File: config.mk
export PLATFORM = asap7
export DESIGN_NAME = mem_bus_arbiter
export DESIGN_NICKNAME = d
export VERILOG_FILES = /design/src/rtl/mem_bus_arbiter.sv
export SDC_FILE = /design/constraint.sdc
export NUM_CORES = 1
export LEC_CHECK = 0
export BUFFER_PORTS_ARGS = -buffer_cell BUFx2_ASAP7_75t_R
export CORE_AREA = 1.5 1.5 17.5 17.7
export CORNER = TC
export DETAILED_ROUTE_END_ITERATION = 7
export DIE_AREA = 0 0 19 19.2
export PLACE_DENSITY = 0.82
export SETUP_SLACK_MARGIN = 40.0
export SYNTH_ARGS = -nofsm -noshare
export SYNTH_HDL_FRONTEND = slang
export SYNTH_SLANG_ARGS = --single-unit
File: constraint.sdc
# times in ps, capacitances in fF
create_clock -name clock -period 460 [get_ports clock]
set_clock_uncertainty 15 [all_clocks]
set_input_delay 46 -clock clock [delete_from_list [all_inputs] [get_ports clock]]
set_output_delay 46 -clock clock [all_outputs]
set_load 1 [all_outputs]
File: src/rtl/mem_bus_arbiter.sv
// Round-robin arbiter between the instruction and data ports. Grants one
// requester, decodes it onto BRAM/UART/CLINT/PLIC and returns the response.
module mem_bus_arbiter #(
  parameter logic [31:0] bram_base_addr  = 32'h0000_0000,
  parameter logic [31:0] bram_top_addr   = 32'h0000_2000,
  parameter logic [31:0] uart_base_addr  = 32'h0100_0000,
  parameter logic [31:0] uart_top_addr   = 32'h0100_0004,
  parameter logic [31:0] clint_base_addr = 32'h0200_0000,
  parameter logic [31:0] clint_top_addr  = 32'h0200_C000,
  parameter logic [31:0] plic_base_addr  = 32'h0C00_0000,
  parameter logic [31:0] plic_top_addr   = 32'h1000_0000,
  parameter int unsigned timeout_cycles  = 255
) (
  input  logic         clock,
  input  logic         reset,

  input  logic         imem_valid,
  input  logic [31:0]  imem_addr,
  output logic [31:0]  imem_rdata,
  output logic         imem_ready,
  output logic         imem_error,

  input  logic         dmem_valid,
  input  logic [31:0]  dmem_addr,
  input  logic [31:0]  dmem_wdata,
  input  logic [3:0]   dmem_wstrb,
  output logic [31:0]  dmem_rdata,
  output logic         dmem_ready,
  output logic         dmem_error,

  output logic [31:0]  slv_addr,
  output logic [31:0]  slv_wdata,
  output logic [3:0]   slv_wstrb,
  output logic [3:0]   slv_valid,
  input  logic [127:0] slv_rdata,
  input  logic [3:0]   slv_ready
);

  typedef enum logic [1:0] {
    IDLE,
    ACCESS,
    RESP
  } state_t;

  localparam logic [15:0] timeout_last = 16'(timeout_cycles - 1);

  state_t      state;
  logic        grant_data;
  logic        rr_last_data;
  logic [15:0] count;

  logic        both_valid;
  logic        pick_data;
  logic [31:0] req_addr;
  logic [3:0]  req_hit;
  logic [31:0] sel_rdata;
  logic        sel_ready;

  // Offset compare is equivalent to base <= a < top for base <= top and
  // avoids a constant-true compare when a window starts at address 0.
  function automatic logic in_window(input logic [31:0] a,
                                     input logic [31:0] base,
                                     input logic [31:0] top);
    return (a - base) < (top - base);
  endfunction

  function automatic logic [3:0] decode(input logic [31:0] a);
    logic [3:0] hit;
    hit[0] = in_window(a, bram_base_addr,  bram_top_addr);
    hit[1] = in_window(a, uart_base_addr,  uart_top_addr);
    hit[2] = in_window(a, clint_base_addr, clint_top_addr);
    hit[3] = in_window(a, plic_base_addr,  plic_top_addr);
    return hit;
  endfunction

  // Round-robin only applies to contended cycles: a lone requester is
  // granted without disturbing the tie-break history.
  always_comb begin
    both_valid = imem_valid && dmem_valid;
    pick_data  = dmem_valid && (!imem_valid || !rr_last_data);
    req_addr   = pick_data ? dmem_addr : imem_addr;
    req_hit    = decode(req_addr);
  end

  always_comb begin
    sel_rdata = '0;
    for (int i = 0; i < 4; i++) begin
      if (slv_valid[i]) sel_rdata = sel_rdata | slv_rdata[32*i +: 32];
    end
    sel_ready = |(slv_valid & slv_ready);
  end

  // NOTE: sequential state uses non-blocking assignments only, so every
  // register samples pre-edge values regardless of statement order.
  always_ff @(posedge clock or negedge reset) begin
    if (!reset) begin
      state        <= IDLE;
      grant_data   <= 1'b0;
      rr_last_data <= 1'b1;
      count        <= '0;
      slv_addr     <= '0;
      slv_wdata    <= '0;
      slv_wstrb    <= '0;
      slv_valid    <= '0;
      imem_rdata   <= '0;
      imem_ready   <= 1'b0;
      imem_error   <= 1'b0;
      dmem_rdata   <= '0;
      dmem_ready   <= 1'b0;
      dmem_error   <= 1'b0;
    end else begin
      case (state)
        IDLE: begin
          if (imem_valid || dmem_valid) begin
            grant_data <= pick_data;
            if (both_valid) rr_last_data <= pick_data;
            slv_addr  <= req_addr;
            slv_wdata <= pick_data ? dmem_wdata : '0;
            slv_wstrb <= pick_data ? dmem_wstrb : '0;
            count     <= '0;
            if (|req_hit) begin
              slv_valid <= req_hit;
              state     <= ACCESS;
            end else begin
              if (pick_data) begin
                dmem_ready <= 1'b1;
                dmem_error <= 1'b1;
                dmem_rdata <= '0;
              end else begin
                imem_ready <= 1'b1;
                imem_error <= 1'b1;
                imem_rdata <= '0;
              end
              state <= RESP;
            end
          end
        end

        ACCESS: begin
          // A ready on the final allowed cycle takes priority over timeout.
          if (sel_ready || count == timeout_last) begin
            slv_valid <= '0;
            if (grant_data) begin
              dmem_ready <= 1'b1;
              dmem_error <= !sel_ready;
              dmem_rdata <= sel_ready ? sel_rdata : '0;
            end else begin
              imem_ready <= 1'b1;
              imem_error <= !sel_ready;
              imem_rdata <= sel_ready ? sel_rdata : '0;
            end
            state <= RESP;
          end else begin
            count <= count + 16'd1;
          end
        end

        RESP: begin
          imem_ready <= 1'b0;
          imem_error <= 1'b0;
          imem_rdata <= '0;
          dmem_ready <= 1'b0;
          dmem_error <= 1'b0;
          dmem_rdata <= '0;
          count      <= '0;
          state      <= IDLE;
        end

        default: state <= IDLE;
      endcase
    end
  end

endmodule

==> results by stage, run 1 <==
Power:
- The overall power of the completed layout is 1844 µW.
- The total power per unit cell area is 9934 nW/µm².
- The cell leakage power is 0.1419 µW.
- IR analysis of the VDD net gives a maximum drop of 4.067 mV.

GRT:
- The first global-routing pass estimated 6.178 mm of wire.
- The largest net degree at the start of global routing is 59.
- The via count of the first global-routing pass is 11239.
- The global-route usage over all layers is 13.07%.
- The overflow left after global routing is 0.

Floorplan:
- For this design the top-level I/O count stands at 376.
- Measured along the x axis, the die boundary spans 19 µm.
- The total area inside the core boundary comes to 254.6 µm².
- The die height is 19.20 µm.
- The placement row count is 59.
- The die outline area is 364.8 µm².
- For this configuration, the core starts out at a cell density of 51.18%.

Setup path:
- The standard cell with the maximum stage delay on the critical path is DFFASRHQNx1_ASAP7_75t_R.
- The arrival time at the worst endpoint is 471 ps.
- STA puts the critical path data required time at 508 ps.
- The kind of end point of the critical path is a flip-flop.
- Of all nets on the critical path, the largest fanout is 34.
- The critical path in this run is classified as flip-flop to flip-flop.
- The nature of the critical path startpoint is a flip-flop.
- Traced cell by cell, the critical path runs through INVx1, AO21x1, BUFx10, OR5x1, AOI22x1, AND5x1, OR4x1, OAI21x1, BUFx12, AOI21x1.
- For this run, the slowest stage of the critical path takes 70 ps.

Outcome:
- The flow ran to the end, and the final reports show no timing, DRC or antenna violations.

Detailed routing:
- For this run, design rule violations remaining after detail routing come to 0.
- Summing over every cut layer, the via total after detailed routing is 12638.
- The count of nets left with antenna violations once routing finished came out at 0.
- After detailed routing, the total wire length is 4.262 mm.
- After detailed routing, the average wire length per cell comes to 2.430 µm.
- The via density per instance is 7.205.
- Before antenna repair, the detailed router went through 4 iterations.
- For this block, the initial DRC count from the detailed router was 346.

Placed design:
- In this run the tool buffered the top-level ports with 375 buffer cells.
- After detailed placement, the design holds a cell count of 1530.
- The post-detailed-placement half-perimeter wirelength is 2.977 mm.
- The worst setup slack after placement is 17.45 ps.
- Routability-driven placement finished with a final weighted congestion of 0.5892.

Job:
- Max-cap violations in this run came to 0.

Clock network:
- The tree is rooted in a BUFx4_ASAP7_75t_R.
- TritonCTS built the clock tree.
- The clock reaches the later pin of the worst-skew pair after 85 ps.
- For this design, the sink count on the clock tree is 160.
- Clock tree synthesis inserted a total of 17 buffers.
- The H-tree was split into 4 levels.
- Clock-pin slew was measured on the worst setup and hold paths at 20 ps.
- The clock tree buffer depth is 2.

Timing:
- The least setup slack across all paths after layout is 37.12 ps.
- The hold violation count in the final report came to 0.
- The accumulated negative setup slack is 0 ps.
- After layout, the worst path uses 91.93% of the clock period.
- The worst hold margin is 0.9092 ps.
- At the pin with the least slew margin, the transition time is 262.8 ps.
- The max-slew violation count came to 0.
- The final critical-path required period is 422.9 ps.
- Based on the critical path, the design can be clocked at up to 2365 MHz.
- The worst pin sits at a relative slew slack of 17.88%.
- Setup violations remaining at the end of the flow were counted as 0.
- Setup repair after global routing could not meet its margin everywhere.

Cells and area:
- The area growth from synthesis to layout is 42.46%.
- Cells with a size suffix above 1 make up 47.68% of the layout.
- The multi-input combinational cells in the finished layout cover a total of 57.75 µm².
- Summing all flip-flop and latch instances after layout gives 60.65 µm².
- The repair_antennas step left the layout with diodes totalling 0.
- Counting the fill cells in the layout gives 1220.
- The final cell count without fillers is 1754.
- The net total in the final layout is 1860.

Logic synthesis:
- The synthesized design spends more area on one cell type than any other, namely DFFASRHQNx1_ASAP7_75t_R.
- After synthesis, the most frequently instantiated cells are DFFASRHQNx1_ASAP7_75t_R (160), INVx1_ASAP7_75t_R (160), AOI21x1_ASAP7_75t_R (74).
- For this run, the number of Yosys warnings is 1.
- The area fraction of the dominant cell type after synthesis is 46.54%.
- In this run, synthesis produced a sequential element count of 160.
- The most used flip-flop cell after synthesis is DFFASRHQNx1_ASAP7_75t_R.
- Summing the sequential cell areas from Yosys gives 46.54% of the chip area.
- Ranked by total cell area, the synthesized netlist is headed by DFFASRHQNx1_ASAP7_75t_R (47%), AOI21x1_ASAP7_75t_R (6.6%), INVx1_ASAP7_75t_R (5.4%).
- The post-synthesis area per instance is 0.1407 µm².
- In the synthesized netlist, the number of instances is 926.
- In this run the cell area of the synthesized design comes to 130.3 µm².
- After synthesis, the share of flip-flops with an asynchronous set or reset is 100.0%.
- The synthesized netlist contains 33 unique library cells.

Worst hold path:
- In this run the worst hold path is classified as input port to flip-flop.
[stage by stage]
stage	utilization, %	instance area (µm²)
after floorplan	-	137.5
after global placement	64.94	165.4
final	72.91	185.6
after global routing	72.91	185.6
after CTS	71.74	182.7
after detailed placement	64.94	165.4
[state kept, by name (all words and copies together) (netlist names)]
name	count
grant_data	1
dmem_ready	1
imem_ready	1
slv_valid	4
imem_rdata	32
slv_addr	32
state	2
dmem_error	1
dmem_rdata	32
imem_error	1
slv_wstrb	4
slv_wdata	32
rr_last_data	1
count	16
[cell families (layout without fill, tap and decap cells)]
| logic type | Yosys count | in the layout | share of synthesized area (%) |
|---|---|---|---|
| AO/OA/AOI/OAI | 331 | 333 | 29.44 |
| XOR/XNOR | 5 | 5 | 0.6154 |
| buffers and inverters | 233 | 780 | 9.566 |
| flip-flops | 160 | 160 | 46.54 |
| other | 1 | 160 | 0.03356 |
| AND/OR/NAND/NOR | 196 | 198 | 13.81 |
[timing repair]
action,in CTS,in global routing
resized for setup,9,4
setup endpoints to repair,69,69
cloned,2,3
pin swaps,7,16
hold buffers,148,22
endpoints found under the hold margin,128,22
setup buffers,8,10
[where the power goes]
part | switching (µW) | internal, µW
logic | 469 | 427
clock network | 178 | 184
registers | 62.1 | 524
total | 709 | 1130
[worst paths after layout]
check,start,to,slack (ps),cells after the start
worst max-delay path,rr_last_data,imem_rdata[8],37,10
worst min-delay path,dmem_wdata[21],slv_wdata[21],0.9,4
worst max register to register,rr_last_data,imem_rdata[8],37,10
worst min register to register,dmem_ready,dmem_ready,45,1
max in group asynchronous,reset,slv_wdata[8],299,5
min in group asynchronous,reset,dmem_rdata[22],13,5
[layer usage]
metal	GRT usage, %	routed length, µm
M2	28.12	1313
M3	24.75	1891
M4	8.306	855
M5	3.517	201
M6	0	0
M7	0	0
[final cells by class]
| class | instances | share of cell area, % |
|---|---|---|
| Tie cell | 160 | 3.770 |
| Sequential cell | 160 | 32.67 |
| Inverter | 160 | 3.770 |
| Timing Repair Buffer | 589 | 24.03 |
| Tap cell | 118 | 1.853 |
| Clock buffer | 19 | 2.018 |
| Clock inverter | 12 | 0.7775 |
| Multi-Input combinational cell | 536 | 31.11 |
[cells in the final DEF, fill, tap and decap left out, types with 4 or more instances in the layout]
cell type,synthesis,layout
AO22x1_ASAP7_75t_R,35,35
BUFx10_ASAP7_75t_R,0,20
INVx1_ASAP7_75t_R,160,160
OR4x1_ASAP7_75t_R,11,11
BUFx2_ASAP7_75t_R,63,544
OR5x1_ASAP7_75t_R,11,10
AO221x1_ASAP7_75t_R,33,33
TIEHIx1_ASAP7_75t_R,1,160
DFFASRHQNx1_ASAP7_75t_R,160,160
OR3x1_ASAP7_75t_R,36,36
BUFx3_ASAP7_75t_R,10,32
OA21x2_ASAP7_75t_R,40,42
OR2x2_ASAP7_75t_R,7,7
AO32x1_ASAP7_75t_R,38,38
INVx6_ASAP7_75t_R,0,4
AO21x1_ASAP7_75t_R,55,53
AND3x1_ASAP7_75t_R,14,14
NOR2x1_ASAP7_75t_R,4,4
AND2x2_ASAP7_75t_R,58,58
OAI21x1_ASAP7_75t_R,8,8
OA211x2_ASAP7_75t_R,41,41
AOI21x1_ASAP7_75t_R,74,74
NAND2x1_ASAP7_75t_R,47,47
BUFx6f_ASAP7_75t_R,0,5
[worst max-delay path: cells and delay by family (launching register included)]
kind | cells | cell delay [ps]
AND/OR/NAND/NOR | 3 | 118
AO/OA/AOI/OAI | 4 | 84
buffers and inverters | 3 | 83
flip-flops | 1 | 70
No activity file was read; power rests on OpenSTA's default activity.
==> run 2: changes to the inputs <==
--- a/config.mk
+++ b/config.mk
@@ -5,12 +5,14 @@
 export SDC_FILE = /design/constraint.sdc
 export NUM_CORES = 1
 export LEC_CHECK = 0
+export ABC_AREA = 1
 export BUFFER_PORTS_ARGS = -buffer_cell BUFx2_ASAP7_75t_R
-export CORE_AREA = 1.5 1.5 17.5 17.7
+export CORE_AREA = 1.5 1.5 18.6 18.8
 export CORNER = TC
 export DETAILED_ROUTE_END_ITERATION = 7
-export DIE_AREA = 0 0 19 19.2
+export DIE_AREA = 0 0 20.1 20.3
 export PLACE_DENSITY = 0.82
+export RECOVER_POWER = 100
 export SETUP_SLACK_MARGIN = 40.0
 export SYNTH_ARGS = -nofsm -noshare
 export SYNTH_HDL_FRONTEND = slang
==> results by stage, run 2 <==
Power:
- The net switching power is 730.0 µW.
- The internal power of the cells totals 1035 µW.
- The part of the total power dissipated in the clock network is 21.4%.
- The switching portion of total power is 41.36%.
- The peak ir drop on the vdd network is 5.038 mV.
- The cell leakage power is 0.1641 µW.
- In this run, the combinational gates consume 50.9% of the power.
- The total power per unit cell area is 8326 nW/µm².
- The sequential fraction of design power is 27.8%.

Logic synthesis:
- Yosys attributes the largest share of cell area to DFFASRHQNx1_ASAP7_75t_R (40%), AO22x1_ASAP7_75t_R (8.8%), NAND2x1_ASAP7_75t_R (8.7%).
- After synthesis, the share of flip-flops with an asynchronous set or reset is 100.0%.
- The number of different library cells in the post-synthesis netlist is 34.
- In the synthesized netlist, the cells that appear most often are INVx1_ASAP7_75t_R (209), DFFASRHQNx1_ASAP7_75t_R (160), NAND2x1_ASAP7_75t_R (151).
- The library cell with the largest summed area after synthesis is DFFASRHQNx1_ASAP7_75t_R.
- The most used flip-flop cell after synthesis is DFFASRHQNx1_ASAP7_75t_R.
- The cell count after synthesis came out at 1087.
- The synthesized design devotes to its leading area cell type 40.04% of total area.
- The post-synthesis area per instance is 0.1393 µm².
- The post-synthesis sequential area ratio is 40.04%.
- The post-synthesis cell area is 151.5 µm².
- The flip-flop and latch count after synthesis is 160.
- In the post-synthesis netlist, the cell with the most instances is INVx1_ASAP7_75t_R.
- The yosys synthesis warning count is 1.

Cells and area:
- The diode insertion count for antenna repair is 0.
- The area growth from synthesis to layout is 39.94%.
- The layout has 1338 filler cells.
- Leaving out fill and tap cells, the most frequent cells in the layout are BUFx2_ASAP7_75t_R (540), INVx1_ASAP7_75t_R (205), DFFASRHQNx1_ASAP7_75t_R (160), TIEHIx1_ASAP7_75t_R (160), NAND2x1_ASAP7_75t_R (132).
- The storage element area is 60.65 µm².
- The commonest non-fill, non-tap cell in the layout is BUFx2_ASAP7_75t_R.
- The net total in the final layout is 2035.
- The count of cells in the finished layout, fillers not included, comes to 1938.
- The summed area of non-filler cells in the final layout is 212.0 µm².
- The area occupied by multi-input gates is 76.82 µm².
- The post-route netlist has 42.38% of its cells at a drive strength greater than 1.

Setup path:
- The arrival time at the worst endpoint is 504 ps.
- The worst setup path is captured at a flip-flop.
- The data required time of the critical path is 508 ps.
- The startpoint of the worst register-to-register path is rr_last_data.
- The worst setup path is launched from a flip-flop.
- On the critical path, the stage with the largest delay is an instance of DFFASRHQNx1_ASAP7_75t_R.
- The number of cells on the worst reg-to-reg path is 16.
- The critical path is of the flip-flop to flip-flop type.
- The signal on the critical path passes through INVx2, AOI21x1, BUFx6f, BUFx12f, NAND2x2, NAND2x1, NOR2x1, NAND2x1, NOR3x1, NAND3x1, NAND3x1, AOI21x1, BUFx10, BUFx12f, NAND3x1, NAND2x1.
- Along the worst path, the maximum fanout reaches 6.
- The endpoint of the most critical register-to-register path is dmem_rdata[29].
- The maximum single-stage delay on the critical path is 68 ps.
- In this run the register-to-register setup slack is 4 ps.

Floorplan:
- The width of the die is 20.10 µm.
- During I/O placement, the number of pins put on the boundary was 376.
- The placeable core area is 290.3 µm².
- The initial core utilization is 52.19%.
- The floorplan step defined a die boundary enclosing 408.0 µm².
- The placement row count is 63.
- The die height is 20.30 µm.

Timing:
- The routed design could run at a clock period as short as 456.0 ps.
- Setup repair after global routing could not meet its margin everywhere.
- The hold violation count in the final report is 0.
- The max-slew violation count is 0.
- The ratio of final minimum period to clock period is 99.13%.
- The actual slew at the worst max-slew pin is 254.2 ps.
- The worst-case headroom to the max-slew limit is 20.55%.
- The maximum clock frequency is 2193 MHz.
- In the post-route analysis, the smallest setup slack over all paths is 4.012 ps.
- The number of endpoints failing setup at the final stage is 0.

Detailed routing:
- The total length of routed M3 wires is 2.083 mm.
- Dividing the detail-routed via count by the number of cells gives 6.727.
- Dividing the detail-routed wire length by the instance count gives 2.239 µm.
- The detail route stage leaves a number of antenna-violating nets equal to 0.
- The pre-antenna-repair detailed-routing pass consisted of 6 iterations.
- The routed wire length on M4 is 643 µm.
- The iteration-0 DRC count of the detailed router is 238.
- The highest metal layer used by the detailed router is M5.
- Detailed routing inserted a total of 13036 vias.
- After detailed routing, the wire length on M2 is 1.382 mm.
- The number of design rule violations left after detail routing is 0.
- The total length of routed wires is 4.340 mm.

Placed design:
- Summing all placed instances gives a cell area of 187.7 µm².
- The number of buffer cells added on primary ports is 375.
- Detailed placement ended at an HPWL of 2.999 mm.
- Counting tap cells, the placed design contains a total of 1719 instances.
- Timing analysis after detailed placement gives a worst setup slack of 2.746 ps.
- The final weighted congestion in routability-driven placement is 0.5893.

Clock network:
- The CTS buffer count is 17.
- The TritonCTS clock tree is built.
- The number of H-tree branching levels is 4.
- The root buffer cell chosen for the clock tree is BUFx4_ASAP7_75t_R.
- The number of clock sinks is 160.
- The clock slew seen by the registers of the worst setup and hold paths is 19 ps.
- In this run the deepest clock path goes through 2 buffers.
- The source-to-sink clock delay at the later pin of the worst-skew pair is 87 ps.

Worst hold path:
- The type of the tightest min-delay check is input port to flip-flop.
- The worst hold path stage count is 6.
- The source of the worst hold timing path is dmem_addr[22].
- The endpoint of the worst hold-timing path is slv_addr[22].

GRT:
- The first global-routing pass estimated 6.534 mm of wire.
- The global-route usage over all layers is 12.40%.
- The via count of the first global-routing pass is 12229.
- Entering global routing, the biggest net connects 51 pins.
- The total overflow left after global routing is 0.

Job:
- Across the run, the number of max-cap violations was 0.

Outcome:
- The flow ran to the end, and the final reports show no timing, DRC or antenna violations.
## run 2: changes by cell type after synthesis, sizes merged, moves of 64 or more
cell / before / now
AO22: 35 / 102
NAND3: 1 / 79
AOI21: 74 / 10
NOR2: 4 / 68
NAND2: 47 / 172
OAI21: 8 / 84
## run 2: how the worst max path moves through the flow
stage,from,end,slack [ps],cells after the start
floorplan,rr_last_data,imem_rdata[0],32,18
global placement,imem_valid,imem_rdata[10],12,17
CTS,rr_last_data,dmem_rdata[29],23,16
global route,rr_last_data,dmem_rdata[22],-7,16
finish,rr_last_data,dmem_rdata[29],4,16
detailed placement,imem_valid,imem_rdata[3],3,17
## run 2: cell type report
| cell class | instances | share of cell area, % |
|---|---|---|
| Clock buffer | 21 | 1.960 |
| Clock inverter | 11 | 0.8185 |
| Inverter | 211 | 4.402 |
| Multi-Input combinational cell | 650 | 36.24 |
| Sequential cell | 160 | 28.61 |
| Tap cell | 126 | 1.733 |
| Tie cell | 160 | 3.302 |
| Timing Repair Buffer | 599 | 22.93 |
## run 2: stage by stage
stage / hold slack (ps) / total power [µW] / util, % / TNS (ps)
finish: 3.297 / 1765 / 73.03 / 0
global route: 0.7261 / 1822 / 73.03 / -186.4
detailed placement: 42.48 / 1234 / 64.66 / 0
floorplan: 4.332 / 1033 / - / 0
CTS: 0.03365 / 1721 / 71.79 / 0
global placement: 41.95 / 1226 / 64.66 / 0
## run 2: what timing repair did
action                                 CTS  global route
gates cloned                             7             3
pin swaps                                3             8
setup endpoints to repair               68            68
hold buffers                           154             1
setup buffers                            7            15
gates resized for setup                 37            36
endpoints found under the hold margin  132             1
## run 2: logic make-up after synthesis
kind of cell	synth area share [%]
AOI/OAI and AO/OA	21.95
buffers and inverters	10.17
xor gates and xnor gates	0.4235
and+or+nand+nor	27.38
DFF	40.04
other	0.02888
## run 2: critical path, delay by kind of cell (launching register included)
kind            cells  cell delay (ps)
compound gates      2               59
buf+inv             5              128
flops               1               68
simple gates        9              147
## run 2: layer usage
layer  up-vias  track usage, %
M5           0           3.855
M4         197           5.965
M6           0               0
M2        6983           26.07
M3        1105           24.91
M1        4751               -
M7           -               0
## run 2: power groups by stage
| stage | clock network [µW] | registers [µW] | logic (µW) |
|---|---|---|---|
| after floorplan | 0 | 490 | 543 |
| after global placement | 0 | 494 | 732 |
| after detailed placement | 0 | 495 | 739 |
| after CTS | 379 | 489 | 853 |
| after global routing | 391 | 494 | 937 |
| final | 377 | 490 | 898 |
==> run 3: changes to the inputs <==
--- a/config.mk
+++ b/config.mk
@@ -5,12 +5,11 @@
 export SDC_FILE = /design/constraint.sdc
 export NUM_CORES = 1
 export LEC_CHECK = 0
-export ABC_AREA = 1
 export BUFFER_PORTS_ARGS = -buffer_cell BUFx2_ASAP7_75t_R
-export CORE_AREA = 1.5 1.5 18.6 18.8
+export CORE_AREA = 1.5 1.5 17.5 17.7
 export CORNER = TC
 export DETAILED_ROUTE_END_ITERATION = 7
-export DIE_AREA = 0 0 20.1 20.3
+export DIE_AREA = 0 0 19 19.2
 export PLACE_DENSITY = 0.82
 export RECOVER_POWER = 100
 export SETUP_SLACK_MARGIN = 40.0
==> results by stage, run 3 (synthesis results as in run 1) <==
Outcome:
- The run finished with clean final reports.

Timing:
- The max-slew violation count came to 0.
- In the final timing run, aggregate negative setup slack is 0 ps.
- Setup repair after global routing could not meet its margin everywhere.
- The number of endpoints failing setup at the final stage is 0.
- Headroom to the max-slew limit came out at 13.83%.
- The hold violation count in the final report is 0.
- For this run, the top clock speed supported by timing is 2311 MHz.
- The ratio of final minimum period to clock period is 94.08%.
- At the pin with the least slew margin, the transition time is 275.8 ps.
- The final critical-path required period is 432.8 ps.

Setup path:
- The worst setup path is captured at a flip-flop.
- The nature of the critical path startpoint is a flip-flop.
- At the worst endpoint, the arrival time is 483 ps.
- Broken down by cell family, the worst path's largest delay share belongs to simple AND/OR/NAND/NOR gates.
- For this run, the slowest stage of the critical path takes 71 ps.
- The buffering stage count on the worst path with inverters included is 3.
- The critical path goes through INVx1, AO21x1, BUFx10, OR5x1, AOI22x1, AND5x1, OR5x1, BUFx2, AND2x6, AO21x1.
- STA puts the critical path data required time at 510 ps.
- Along the worst path, the maximum fanout reaches 20.
- Among all stages on the critical path, the largest delay is contributed by DFFASRHQNx1_ASAP7_75t_R.
- The critical path is of the flip-flop to flip-flop type.

Floorplan:
- The placement row count is 59.
- The die outline area is 364.8 µm².
- The number of top-level design ports is 376.
- Measured along the x axis, the die boundary spans 19 µm.
- The die height is 19.20 µm.
- The initial core utilization is 51.18%.
- The placeable core area is 254.6 µm².

Detailed routing:
- The final layout contains routed wiring with a total length of 4.271 mm.
- The number of design rule violations left after detail routing is 0.
- After detailed routing, the number of vias per cell comes to 7.194.
- The final antenna-violating net count is 0.
- The length of the first detailed-routing pass in iterations is 6.
- The iteration-0 DRC count of the detailed router is 345.
- After detailed routing, the average wire length per cell comes to 2.435 µm.
- The vias after detailed routing is 12619.

Worst hold path:
- The type of the tightest min-delay check is input port to flip-flop.

Clock network:
- The CTS buffer count is 17.
- Clock-pin slew was measured on the worst setup and hold paths at 20 ps.
- The source-to-sink clock delay at the later pin of the worst-skew pair is 85 ps.
- The clock tree buffer depth is 2.
- The tree built by TritonCTS fans out to 160 sinks.
- The TritonCTS clock tree is built.
- The number of H-tree branching levels is 4.
- The tree is rooted in a BUFx4_ASAP7_75t_R.

Cells and area:
- Summing all multi-input logic gate instances after layout gives 57.72 µm².
- The finished cells cover 185.3 µm².
- The diode insertion count for antenna repair is 0.
- In the layout the commonest cells are BUFx2_ASAP7_75t_R (554), INVx1_ASAP7_75t_R (160), DFFASRHQNx1_ASAP7_75t_R (160), TIEHIx1_ASAP7_75t_R (160), AOI21x1_ASAP7_75t_R (74).
- The area growth from synthesis to layout is 42.19%.
- Summing all flip-flop and latch instances after layout gives 60.65 µm².
- At the end of the flow the core is filled with cells to 72.77%.
- The commonest non-fill, non-tap cell in the layout is BUFx2_ASAP7_75t_R.
- Cells with a size suffix above 1 make up 47.56% of the layout.
- The number of fill cells is 1230.
- After the last flow step, the layout net total stands at 1860.
- Once layout is complete, the cells apart from fillers number 1754.

GRT:
- The global-route usage over all layers is 13.07%.
- The via count of the first global-routing pass is 11239.
- The overflow left after global routing is 0.
- The largest net degree at the start of global routing is 59.
- The wire length of the first global-routing pass is 6.178 mm.

Power:
- The cell leakage power is 0.1410 µW.
- The sequential fraction of design power is 31.8%.
- The internal power of the cells totals 1134 µW.
- The part of the power in combinational logic is 48.5%.
- The part of the total power dissipated in the clock network is 19.6%.
- The total power per unit cell area is 9947 nW/µm².
- The overall power of the completed layout is 1843 µW.
- The switching portion of total power is 38.49%.
- The peak ir drop on the vdd network is 4.061 mV.
- The analysis attributes to net switching a power of 709.4 µW.

Placed design:
- In this run the tool buffered the top-level ports with 375 buffer cells.
- Routability-driven placement finished with a final weighted congestion of 0.5892.
- The post-detailed-placement half-perimeter wirelength is 2.977 mm.
- The cell area reported after detailed placement is 165.4 µm².
- In this run, placement finished with an instance count of 1530.

Job:
- The max-cap check violation count is 0.
[run 3: cell count changes in the layout (fill, tap and decap cells not counted), moves of 44 or more]
cell,change
AND2x2_ASAP7_75t_R,+44
AO22x1_ASAP7_75t_R,-66
AOI21x1_ASAP7_75t_R,+64
INVx1_ASAP7_75t_R,-45
NAND2x1_ASAP7_75t_R,-85
NAND3x1_ASAP7_75t_R,-56
NOR2x1_ASAP7_75t_R,-60
OAI21x1_ASAP7_75t_R,-76
[run 3: power groups by stage]
stage	Combinational (µW)	Clock (µW)	Sequential (µW)
global route	930	373	592
finish	895	362	587
floorplan	569	0	578
CTS	867	361	584
detailed placement	803	0	592
global placement	796	0	590
[run 3: cell type report]
| type | count | share of cell area, % |
|---|---|---|
| Timing Repair Buffer | 589 | 23.90 |
| Tie cell | 160 | 3.777 |
| Tap cell | 118 | 1.857 |
| Clock inverter | 12 | 0.7790 |
| Clock buffer | 19 | 2.022 |
| Sequential cell | 160 | 32.73 |
| Inverter | 160 | 3.777 |
| Multi-Input combinational cell | 536 | 31.15 |
[run 3: timing repair]
| item | in CTS | in global routing |
|---|---|---|
| hold buffers | 148 | 22 |
| setup buffers | 8 | 10 |
| pin swaps | 7 | 16 |
| setup endpoints to repair | 69 | 69 |
| hold endpoints to repair | 128 | 22 |
| gates cloned | 2 | 3 |
| resized for setup | 9 | 4 |
[run 3: metal layers]
metal | track usage, % | wire length, µm | share of wire, % | up-vias
M1 | - | - | - | 4472
M7 | 0 | 0 | 0 | -
M2 | 28.12 | 1311 | 31 | 6560
M5 | 3.517 | 209 | 4.9 | 0
M4 | 8.306 | 844 | 20 | 185
M3 | 24.75 | 1904 | 45 | 1402
M6 | 0 | 0 | 0 | 0
[run 3: per-stage QoR]
step                      hold WS, ps  worst slack (ps)
after floorplan                 4.332             38.57
after global placement          43.43             26.61
after detailed placement        44.83             17.45
after CTS                     0.05948             38.69
after global routing           -2.175             17.86
final                          0.7939             27.22
[run 3: final timing paths]
kind | start | endpoint | slack [ps] | depth (start not counted)
max in group asynchronous | reset | slv_wdata[20] | 296 | 5
hold / removal | dmem_wdata[21] | slv_wdata[21] | 0.8 | 4
setup / recovery | rr_last_data | dmem_rdata[14] | 27 | 10
setup reg to reg | rr_last_data | dmem_rdata[14] | 27 | 10
min in group asynchronous | reset | rr_last_data | 14 | 5
hold reg to reg | dmem_ready | dmem_ready | 44 | 1
[run 3: worst min-delay path: cells and delay by family]
kind / cells / cell delay, ps
compound gates: 1 / 22
buf+inv: 3 / 50
